File: config.mk
export PLATFORM = ihp-sg13g2
export DESIGN_NAME = ifu_prefetch_buffer
export DESIGN_NICKNAME = d
export VERILOG_FILES = /design/src/rtl/core_pkg.sv /design/src/rtl/ifu_fifo.sv /design/src/rtl/ifu_prefetch_buffer.sv
export SDC_FILE = /design/constraint.sdc
export NUM_CORES = 1
export LEC_CHECK = 0
export BUFFER_PORTS_ARGS = -buffer_cell sg13g2_buf_2
export CAP_MARGIN = 10
export CORE_ASPECT_RATIO = 2
export CORE_MARGIN = 20
export CORE_UTILIZATION = 55
export DETAILED_ROUTE_END_ITERATION = 6
export PLACE_DENSITY = 0.78
export SLEW_MARGIN = 25
export SYNTH_ARGS = -nofsm -noshare
export SYNTH_HDL_FRONTEND = slang
export SYNTH_SLANG_ARGS = --single-unit
File: constraint.sdc
create_clock -name clk_i -period 2.4 [get_ports clk_i]
set_clock_uncertainty 0.15 [all_clocks]
set_input_delay 0 -clock clk_i [delete_from_list [all_inputs] [get_ports clk_i]]
set_output_delay 0 -clock clk_i [all_outputs]
set_load 0.02 [all_outputs]
File: src/rtl/core_pkg.sv
// core_pkg: shared fetch FSM state and prefetch FIFO entry types
package core_pkg;
  typedef enum logic [1:0] {IDLE, REQ, REQ_FLUSH} fetch_state_e;
  typedef struct packed {
    logic [31:0] addr;
    logic [31:0] data;
    logic        err;
  } fifo_entry_t;
endpackage

File: src/rtl/ifu_fifo.sv
// ifu_fifo: flushable FIFO of fetched instruction words with occupancy count
module ifu_fifo
  import core_pkg::*;
#(
  parameter int DEPTH = 4
) (
  input  logic                   clk_i,
  input  logic                   rst_ni,
  input  logic                   push,
  input  logic                   pop,
  input  logic                   flush,
  input  fifo_entry_t            wdata,
  output fifo_entry_t            head,
  output logic [$clog2(DEPTH):0] count
);
  localparam int AW = $clog2(DEPTH);
  localparam int CW = AW + 1;
  fifo_entry_t mem [DEPTH];
  logic [AW-1:0] wr_ptr, rd_ptr;
  assign head = mem[rd_ptr];
  always_ff @(posedge clk_i or negedge rst_ni) begin
    if (!rst_ni) begin
      wr_ptr <= '0;
      rd_ptr <= '0;
      count  <= '0;
      for (int i = 0; i < DEPTH; i++) mem[i] <= '0;
    end else if (flush) begin
      wr_ptr <= '0;
      rd_ptr <= '0;
      count  <= '0;
    end else begin
      if (push) begin
        mem[wr_ptr] <= wdata;
        wr_ptr      <= wr_ptr + AW'(1);
      end
      if (pop) rd_ptr <= rd_ptr + AW'(1);
      count <= count + CW'(push) - CW'(pop);
    end
  end
endmodule

File: src/rtl/ifu_prefetch_buffer.sv
// ifu_prefetch_buffer: sequential instruction prefetcher with redirect flush
module ifu_prefetch_buffer
  import core_pkg::*;
#(
  parameter int DEPTH           = 4,
  parameter int MAX_OUTSTANDING = 2
) (
  input  logic        clk_i,
  input  logic        rst_ni,
  input  logic        req_i,
  input  logic        branch_i,
  input  logic [31:0] addr_i,
  input  logic        ready_i,
  output logic        valid_o,
  output logic [31:0] rdata_o,
  output logic [31:0] addr_o,
  output logic        err_o,
  output logic        busy_o,
  output logic        instr_req_o,
  output logic [31:0] instr_addr_o,
  input  logic        instr_gnt_i,
  input  logic        instr_rvalid_i,
  input  logic [31:0] instr_rdata_i,
  input  logic        instr_err_i
);
  localparam int CW = $clog2(DEPTH) + 1;
  localparam logic [CW-1:0] DEPTH_C = CW'(DEPTH);
  localparam logic [CW-1:0] MAX_C   = CW'(MAX_OUTSTANDING);
  fetch_state_e state, state_n;
  logic [31:0] fetch_addr, fetch_addr_n, stale_addr, resp_addr, target;
  logic [CW-1:0] outstanding, out_n, discard, discard_n, count, cnt_n;
  logic gnt, pending, push, pop, space_ok;
  fifo_entry_t head, wdata;
  assign target       = addr_i & ~32'h3;
  assign instr_req_o  = state != IDLE;
  // a request caught ungranted by a redirect keeps showing its old address
  assign instr_addr_o = state == REQ_FLUSH ? stale_addr : fetch_addr;
  assign busy_o       = instr_req_o | (outstanding != '0);
  assign valid_o      = count != '0;
  assign {addr_o, rdata_o, err_o} = head;
  assign gnt     = instr_req_o & instr_gnt_i;
  assign pending = instr_req_o & ~instr_gnt_i;
  assign pop     = valid_o & ready_i & ~branch_i;
  assign push    = instr_rvalid_i & (discard == '0) & ~branch_i;
  assign wdata   = {resp_addr, instr_rdata_i, instr_err_i};
  always_comb begin
    out_n        = outstanding + CW'(gnt) - CW'(instr_rvalid_i);
    cnt_n        = branch_i ? '0 : count + CW'(push) - CW'(pop);
    space_ok     = (cnt_n + out_n < DEPTH_C) && (out_n < MAX_C);
    state_n      = pending ? (branch_i ? REQ_FLUSH : state) : (req_i && space_ok ? REQ : IDLE);
    fetch_addr_n = branch_i ? target : fetch_addr + (gnt && state == REQ ? 32'd4 : 32'd0);
    discard_n    = branch_i ? out_n + CW'(pending) : discard - CW'(instr_rvalid_i && discard != '0);
  end
  always_ff @(posedge clk_i or negedge rst_ni) begin
    if (!rst_ni) begin
      state       <= IDLE;
      fetch_addr  <= '0;
      stale_addr  <= '0;
      resp_addr   <= '0;
      outstanding <= '0;
      discard     <= '0;
    end else begin
      state       <= state_n;
      fetch_addr  <= fetch_addr_n;
      outstanding <= out_n;
      discard     <= discard_n;
      resp_addr   <= branch_i ? target : resp_addr + (push ? 32'd4 : 32'd0);
      if (branch_i && pending && state == REQ) stale_addr <= fetch_addr;
    end
  end
  ifu_fifo #(.DEPTH(DEPTH)) u_fifo (
    .clk_i (clk_i),
    .rst_ni(rst_ni),
    .push  (push),
    .pop   (pop),
    .flush (branch_i),
    .wdata (wdata),
    .head  (head),
    .count (count)
  );
endmodule

==> flow_summary.yaml, run 1 <==
finish:
  num_antenna_cells: 0
  fin_cells: 1544
  area_delta_synth_final_pct: 18.10
  final_util_pct: 65.88
  drive_above_1_share_pct: 16.26
  nFillCells: 2287
  fin_area_sq_mm: 0.03588
  final_nets: 1614
critical_path:
  critPathSlowestCell: "nor4_1"
  crit_arrival_ns: 2.02
  r2r_end: "u_fifo.mem[76]"
  critPathLaunchType: "primary input"
  crit_type: "primary input to flop"
  path_max_fanout: 8
  slowest_delay_ns: 0.54
  cp_num_buf_inv: 4
  required_ns: 2.40
  reg2reg_from: "discard[1]"
  worstPathCellList: "dlygate4sd3_1 -> buf_2 -> nor2b_2 -> nand2_1 -> nor4_1 -> buf_2 -> buf_2 -> mux2_1"
  cpLargestDelayFamily: "buffers and inverters"
  worst-r2r-setup-slack_ns: 0.41
  worstRegToRegCells: 6
  cpMostUsedCell: "buf_2"
  cp.depth: 8
  crit_path_end_kind: "flop"
yosys:
  ys_warn_count: 1
  synth_area_sq_mm: 0.03038
  syn_inst: 1194
  synth-seq-area-share_pct: 57.57
  avgSynthCellArea_sq_um: 25.44
  synth.distinct_cells: 35
  ys_ff_latch: 357
clocking:
  clk_pin_slew_ns: 0.03
  cts_buffer_depth: 3
  tritoncts: "done"
  cts_setup_buffers: 0
  root_buffer: "buf_16"
  htreeDepth: 3
  worstSkewPairLatency_ns: 0.27
  clock_sinks: 357
  cts_made_buffers: 54
grt:
  busiest_layer: "Metal2"
  grtUsagemetal2_pct: 25.35
  use_metal3_pct: 13.14
  gr-usage-metal4_pct: 0.04620
  grt_pass1_vias: 11380
  antenna_found_initial: 0
  grt_usage_pct: 9.301
  grt_max_degree: 9
  grt-ovfl-total: 0
  grt_first_pass_wirelength_um: 82750
timing:
  hold_violations: 0
  rsz0062_at_grt: "false"
  holdWs_ns: 0.1352
  layout_setup_ws_ns: 0.3824
  final.min_clock_period_ns: 2.018
  fin_tns_setup_ns: 0
  layout_worst_path_cycle_share_pct: 84.07
  relSlewSlack_pct: 73.75
  fmax_ghz: 0.4956
  worst_pin_slew_ns: 0.6582
  drv_fanout: 0
  slew_violations: 0
  setup_viol: 0
routing:
  wire_per_inst_um: 34.72
  drc_errors: 0
  viasPerCell: 6.802
  routed_wl_um: 53600
  drt_iter0_markers: 440
  via_count: 10500
  antenna_left: 0
  dr.pass1.iters: 5
hold_path:
  hold_class: "primary input to flop"
  min_path_cells: 4
  hold_path_end: "resp_addr[14]"
  worstHoldStart: "addr_i[14]"
place:
  gp_congestion: 0.5092
  dpl_cell_area_sq_mm: 0.03211
  dp_cells: 1415
  port-buffer-count: 165
  dp_hpwl_um: 40500
  dpl_worst_slack_ns: 0.4277
pwr:
  vdd_drop_max_uv: 10110
  power_mw: 19.82
  p_leak_nw: 1472
  power.density_mw_per_mm2: 552.4
die:
  die_w_um: 206.2
  start_util_pct: 55.79
  tap_cells: 0
  io_pins: 172
  core_area_sq_mm: 0.05446
  fp.dieH_um: 372.4
  row_count: 87
  die_area_sq_mm: 0.07678
run:
  drv_cap: 0
status:
  status: "complete, no violations"
worst max path at each step:
stage                     slack, ns        endpoint           start
after floorplan                0.89  fetch_addr[18]        state[0]
after detailed placement       0.43  u_fifo.mem[76]      discard[1]
after global routing           0.28  u_fifo.mem[66]  instr_rvalid_i
after global placement         0.50  u_fifo.mem[75]      discard[1]
after CTS                      0.40  u_fifo.mem[76]      discard[1]
final                          0.38  u_fifo.mem[76]  instr_rvalid_i
Yosys cell counts (all sizes together):
cell / n / area (sq um)
a21o: 5 / 63.50
a21oi: 27 / 244.9
a221oi: 2 / 29.03
a22oi: 2 / 21.70
and2: 9 / 81.65
and3: 7 / 88.91
and4: 8 / 116.1
buf: 114 / 1074
dfrbpq: 357 / 17490
inv: 18 / 97.98
mux2: 339 / 6151
mux4: 63 / 2400
nand2: 36 / 261.3
nand2b: 4 / 36.29
nand3: 23 / 208.7
nand3b: 2 / 25.40
nand4: 16 / 174.2
nor2: 34 / 250.4
nor2b: 10 / 94.35
nor3: 12 / 130.6
nor4: 5 / 65.32
o21ai: 31 / 281.2
or2: 2 / 18.14
or3: 2 / 25.40
or4: 1 / 14.52
tielo: 1 / 7.258
xnor2: 39 / 566.1
xor2: 25 / 362.9
placed cells by master (no fill, tap or decap), types with 3 or more instances in the layout:
master / instances
xor2_1: 25
nor2b_1: 9
mux4_1: 63
mux2_1: 339
dlygate4sd3_1: 71
and3_1: 7
xnor2_1: 39
nand2b_1: 4
nor3_2: 3
nand3_1: 23
dfrbpq_1: 357
buf_8: 3
a21o_1: 5
inv_1: 18
nor3_1: 9
nor2_1: 33
nand4_1: 16
buf_1: 145
nand2_1: 36
and2_1: 9
buf_16: 57
tielo: 4
a21oi_1: 27
o21ai_1: 31
and4_1: 8
buf_2: 184
nor4_1: 4
metal layers:
metal,share of wire (%),wire (um),vias up
Metal5,0,0,-
Metal4,1.6,856,0
Metal1,-,-,5342
Metal2,58,30820,5012
Metal3,41,21920,149
worst register-to-register path: cells and delay by family, from the launching register on:
family / cells / stage delay (ns)
flip-flops: 1 / 0.21
buffers and inverters: 2 / 0.50
multiplexers: 1 / 0.19
AND/OR/NAND/NOR: 3 / 0.82
power by group:
group | total (mW) | internal (mW) | switching, mW
Sequential | 10.5 | 9.91 | 0.579
Clock | 5.19 | 3.48 | 1.70
Combinational | 4.15 | 2.36 | 1.78
Total | 19.8 | 15.8 | 4.07
registers in the layout (all words and copies together) (netlist names):
name,cells
u_fifo.mem,252
u_fifo.rd_ptr,2
stale_addr,30
outstanding,3
u_fifo.wr_ptr,2
resp_addr,30
state,2
discard,3
u_fifo.count,3
fetch_addr,30
cell type report:
class	instances	area, sq um	share of cell area (%)
Timing Repair Buffer	403	3943	10.99
Clock buffer	58	2609	7.272
Multi-Input combinational cell	704	11710	32.64
Sequential cell	357	17490	48.74
Inverter	18	97.98	0.2731
Tie cell	4	29.03	0.08091
timing repair:
action / CTS / global route
hold endpoints to repair: 212 / 0
resized for setup: 0 / 0
hold buffers: 71 / 0
endpoints found under the setup margin: 0 / 0
kinds of logic after synthesis:
group	Yosys count	synth area share, %
flops	357	57.57
xor+xnor	64	3.058
simple gates	171	5.238
other cells	1	0.02389
mux	402	28.15
compound gates	67	2.108
buf+inv	132	3.858
(Power assumes the default switching activity.)
==> inputs of run 2 (changes only) <==
--- a/config.mk
+++ b/config.mk
@@ -9,7 +9,7 @@
 export CAP_MARGIN = 10
 export CORE_ASPECT_RATIO = 2
 export CORE_MARGIN = 20
-export CORE_UTILIZATION = 55
+export CORE_UTILIZATION = 53
 export DETAILED_ROUTE_END_ITERATION = 6
 export PLACE_DENSITY = 0.78
 export SLEW_MARGIN = 25
==> constraint.sdc (replaced) <==
create_clock -name clk_i -period 1.7 [get_ports clk_i]
set_clock_uncertainty 0.15 [all_clocks]
set_input_delay 0 -clock clk_i [delete_from_list [all_inputs] [get_ports clk_i]]
set_output_delay 0 -clock clk_i [all_outputs]
set_load 0.02 [all_outputs]
==> run 2 against run 1 <==
Critical path depth is 1 higher; worst setup slack worse by 0.31 ns; wire length is 3.2% higher; sequential power is 41% higher; sequential share of layout area is 0.82 points lower; clock power is 42% higher; combinational power is 46% higher; first-iteration DRC count is 6.6% lower; flip-flop and latch count stayed put; die area is 3.2% higher; via count is 1.3% higher; critical path type unchanged.
==> flow_summary.yaml, run 2 (same netlist as run 1, synthesis figures left out) <==
clocking:
  tritoncts: "done"
  cts_buffer_depth: 3
  root_buffer: "buf_16"
  htreeDepth: 3
  cts_made_buffers: 54
  clock_sinks: 357
  worstSkewPairLatency_ns: 0.27
  clk_pin_slew_ns: 0.02
critical_path:
  critPathSlowestCell: "dlygate4sd3_1"
  critPathLaunchType: "primary input"
  worstPathCellList: "dlygate4sd3_1 -> buf_2 -> nor2b_2 -> nand2_1 -> nor4_1 -> buf_2 -> buf_2 -> buf_8 -> mux2_1"
  cpMostUsedCell: "buf_2"
  crit_path_end_kind: "flop"
  path_max_fanout: 8
  reg2reg_from: "discard[1]"
  required_ns: 1.70
  cp-startpoint: "instr_rvalid_i"
  crit_type: "primary input to flop"
  crit_arrival_ns: 1.63
  slowest_delay_ns: 0.35
  cp_num_buf_inv: 5
  cpLargestDelayFamily: "buffers and inverters"
finish:
  nFillCells: 2418
  num_antenna_cells: 0
  fin_cells: 1597
  area_delta_synth_final_pct: 20.11
  final_util_pct: 64.93
  final_nets: 1667
  largest_reg_flops: 252
  regMostFlops: "u_fifo.mem"
  drive_above_1_share_pct: 17.72
  final_cell_mix: "dfrbpq_1 (357), mux2_1 (339), buf_2 (195)"
  ff_latch_area_sq_mm: 0.01749
  multi_input_area_sq_mm: 0.01171
  layout_commonest_cell: "dfrbpq_1"
pwr:
  vdd_drop_max_uv: 9573
  power.density_mw_per_mm2: 771.7
  p_leak_nw: 1547
place:
  gp_congestion: 0.5351
  port-buffer-count: 165
  dp_cells: 1468
  dp_hpwl_um: 41890
  dpl_worst_slack_ns: 0.1085
timing:
  relSlewSlack_pct: 86.85
  final.min_clock_period_ns: 1.624
  fin_tns_setup_ns: 0
  hold_violations: 0
  holdWs_ns: 0.1191
  layout_setup_ws_ns: 0.07568
  rsz0062_at_grt: "false"
  slew_violations: 0
  worst_pin_slew_ns: 0.3297
  setup_viol: 0
  layout_worst_path_cycle_share_pct: 95.55
  fmax_ghz: 0.6156
  drv_fanout: 0
die:
  tap_cells: 0
  core_area_sq_mm: 0.05620
  io_pins: 172
  fp.dieH_um: 378.6
  die_w_um: 209.3
  die_area_sq_mm: 0.07924
  row_count: 88
  start_util_pct: 54.05
run:
  drv_cap: 0
routing:
  drc_errors: 0
  drt_iter0_markers: 411
  viasPerCell: 6.660
  routed_wl_um: 55310
  via_count: 10640
  wire_per_inst_um: 34.63
  antenna_left: 0
  dr.pass1.iters: 5
status:
  status: "complete, no violations"
grt:
  grt_first_pass_wirelength_um: 84890
  grt_max_degree: 9
  grt-ovfl-total: 0
  grt_pass1_vias: 11560
  grt_usage_pct: 9.249
  antenna_found_initial: 0
hold_path:
  worstHoldStart: "instr_gnt_i"
  hold_class: "primary input to flop"
==> run 2: cell count changes in the layout (fill, tap and decap cells not counted) <==
cell,before,now
buf_1,145,167
buf_4,1,15
dlygate4sd3_1,71,70
buf_2,184,195
buf_8,3,10
==> run 2: layout make-up <==
type / count / area share [%]
Multi-Input combinational cell: 704 / 32.10
Timing Repair Buffer: 456 / 12.48
Sequential cell: 357 / 47.93
Inverter: 18 / 0.2685
Clock buffer: 58 / 7.150
Tie cell: 4 / 0.07955
==> run 2: path summary, 6_finish.rpt <==
kind                                   end  slack (ns)  cells after the start
max                         u_fifo.mem[93]        0.08                      9
min                               state[1]        0.12                      3
max reg2reg                 u_fifo.mem[93]        0.11                      7
min in group asynchronous   u_fifo.mem[87]        0.33                      3
max in group asynchronous   stale_addr[16]        0.46                      6
min reg2reg                u_fifo.mem[186]        0.14                      2
==> run 2: worst reg2reg max path: cells and delay by family (launching register included) <==
kind,cells,stage delay (ns)
buffers and inverters,3,0.51
flip-flops,1,0.21
multiplexers,1,0.17
AND/OR/NAND/NOR,3,0.43
==> run 2: report_power, final <==
part	total, mW	internal, mW	switching [mW]
registers	14.8	14.0	0.770
clock network	7.35	4.91	2.43
logic	6.05	3.41	2.65
==> run 2: repair_timing <==
action | 4_1_cts | 5_1_grt
gates resized for setup | 0 | 2
hold buffers | 70 | 0
setup buffers | 0 | 1
endpoints found under the hold margin | 218 | 0
setup endpoints to repair | 0 | 10
==> run 2: metal layers <==
layer / part of all wire (%) / routed length (um) / track usage, % / vias up
Metal5: 0 / 0 / 0 / -
Metal3: 41 / 22470 / 13.02 / 170
Metal1: - / - / - / 5459
Metal4: 2.3 / 1299 / 0.2240 / 0
Metal2: 57 / 31540 / 25.22 / 5007
==> run 2: metrics by stage <==
| step | power [mW] | cell area [sq um] |
|---|---|---|
| after floorplan | 18.77 | 30400 |
| after global placement | 20.68 | 32710 |
| after detailed placement | 20.85 | 32720 |
| after CTS | 28.31 | 36470 |
| after global routing | 29.09 | 36490 |
| final | 28.16 | 36490 |
==> inputs of run 3 (changes only) <==
--- a/config.mk
+++ b/config.mk
@@ -11,6 +11,7 @@
 export CORE_MARGIN = 20
 export CORE_UTILIZATION = 53
 export DETAILED_ROUTE_END_ITERATION = 6
+export MAX_ROUTING_LAYER = Metal4
 export PLACE_DENSITY = 0.78
 export SLEW_MARGIN = 25
 export SYNTH_ARGS = -nofsm -noshare
==> run 3 against run 2 <==
Combinational power hardly changed; highest routed layer unchanged; global-route usage is 3.6 points higher; sequential share of layout area stayed put; flip-flop and latch count stayed put; sequential power hardly changed; critical path type unchanged; critical endpoint is now u_fifo.mem[87]; worst hold slack better by 0.0062 ns; via count hardly changed; register-to-register slack hardly changed.
==> flow_summary.yaml, run 3 (same netlist as run 1, synthesis figures left out) <==
finish:
  drive_above_1_share_pct: 17.72
  final_cell_mix: "dfrbpq_1 (357), mux2_1 (339), buf_2 (195)"
  layout_commonest_cell: "dfrbpq_1"
  largest_reg_flops: 252
  final_nets: 1667
  num_antenna_cells: 0
  area_delta_synth_final_pct: 20.11
  fin_cells: 1597
  final_util_pct: 64.93
  regMostFlops: "u_fifo.mem"
grt:
  grt_first_pass_wirelength_um: 85080
  grt_max_degree: 9
  antenna_found_initial: 0
  grt_usage_pct: 12.83
  grt_pass1_vias: 11670
  grt-ovfl-total: 0
pwr:
  switching_share_pct: 20.74
  p_leak_nw: 1547
  vdd_drop_max_uv: 9568
  power.density_mw_per_mm2: 771.5
  sequentialPowerShare_pct: 52.4
  clock_power_share_pct: 26.1
  p_sw_mw: 5.839
  p_int_mw: 22.31
  p_comb_share_pct: 21.5
  power_mw: 28.15
hold_path:
  worstHoldStart: "instr_gnt_i"
  hold_class: "primary input to flop"
status:
  status: "complete, no violations"
critical_path:
  slowest_delay_ns: 0.35
  crit_arrival_ns: 1.61
  worst-r2r-setup-slack_ns: 0.1
  worstPathCellList: "dlygate4sd3_1 -> buf_2 -> nor2b_2 -> nand2_1 -> nor4_1 -> buf_2 -> buf_2 -> buf_1 -> mux2_1"
  reg2reg_from: "fetch_addr[17]"
  critPathLaunchType: "primary input"
  path_max_fanout: 8
  cp-startpoint: "instr_rvalid_i"
  cpMostUsedCell: "buf_2"
  critPathSlowestCell: "dlygate4sd3_1"
  required_ns: 1.71
  crit_type: "primary input to flop"
  crit_path_end_kind: "flop"
routing:
  drc_errors: 0
  wire_per_inst_um: 34.59
  viasPerCell: 6.662
  drt_iter0_markers: 457
  antenna_left: 0
  routed_wl_um: 55240
  dr.pass1.iters: 4
  via_count: 10640
timing:
  relSlewSlack_pct: 86.99
  fmax_ghz: 0.6232
  final.min_clock_period_ns: 1.605
  worst_pin_slew_ns: 0.3262
  rsz0062_at_grt: "false"
  slew_violations: 0
  setup_viol: 0
  hold_violations: 0
  fin_tns_setup_ns: 0
  drv_fanout: 0
  layout_worst_path_cycle_share_pct: 94.39
  layout_setup_ws_ns: 0.09538
die:
  core_area_sq_mm: 0.05620
  die_area_sq_mm: 0.07924
  start_util_pct: 54.05
  die_w_um: 209.3
  io_pins: 172
  tap_cells: 0
  row_count: 88
  fp.dieH_um: 378.6
clocking:
  cts_made_buffers: 54
  cts_buffer_depth: 3
  tritoncts: "done"
  clock_sinks: 357
  worstSkewPairLatency_ns: 0.27
  htreeDepth: 3
  clk_pin_slew_ns: 0.02
  root_buffer: "buf_16"
place:
  dp_hpwl_um: 41890
  port-buffer-count: 165
  gp_congestion: 0.6647
  dpl_worst_slack_ns: 0.1085
  dp_cells: 1468
run:
  drv_cap: 0
-- run 3: cell counts in the layout (fill, tap and decap cells not counted) --
No cell type changed its count.
-- run 3: area by class of cell --
type / count / area [sq um]
fillers: 2418 / 19710
flip-flops and latches: 357 / 17490
multi-input cells: 704 / 11710
repair buffers: 456 / 4554
clock buffers: 58 / 2609
inverters: 18 / 97.98
tie cells: 4 / 29.03
-- run 3: what timing repair did --
action	in CTS	in global routing
hold buffers	70	0
hold endpoints to repair	218	0
gates resized for setup	0	2
endpoints found under the setup margin	0	10
setup buffers	0	1
-- run 3: path summary, 6_finish.rpt --
| kind | endpoint | cells past startpoint |
|---|---|---|
| min reg2reg | u_fifo.mem[186] | 2 |
| max | u_fifo.mem[87] | 9 |
| min in group asynchronous | u_fifo.mem[87] | 3 |
| min | state[1] | 3 |
| max reg2reg | fetch_addr[30] | 7 |
| max in group asynchronous | stale_addr[16] | 6 |
-- run 3: power by group through the flow --
stage	clock [mW]	sequential [mW]	combinational [mW]
detailed placement	0	14.8	6.00
global placement	0	14.8	5.92
CTS	7.40	14.8	6.15
finish	7.34	14.8	6.05
global route	7.68	14.9	6.51
floorplan	0	14.5	4.27
-- run 3: per-stage QoR --
step	hold WS, ns	cell area (sq um)
finish	0.1254	36490
global placement	0.02770	32710
floorplan	-0.05299	30400
detailed placement	0.02931	32720
global route	0.09538	36490
CTS	0.09180	36470
-- run 3: routing by layer --
layer / vias to the layer above / wire, um / global-route usage, %
Metal1: 5459 / - / -
Metal5: - / 0 / -
Metal4: 0 / 1379 / 0.2408
Metal2: 5029 / 31360 / 25.11
Metal3: 151 / 22500 / 13.06
-- run 3: critical path: cells and delay by family --
kind / cells / cell delay (ns)
buf+inv: 5 / 0.97
simple gates: 3 / 0.48
mux: 1 / 0.17
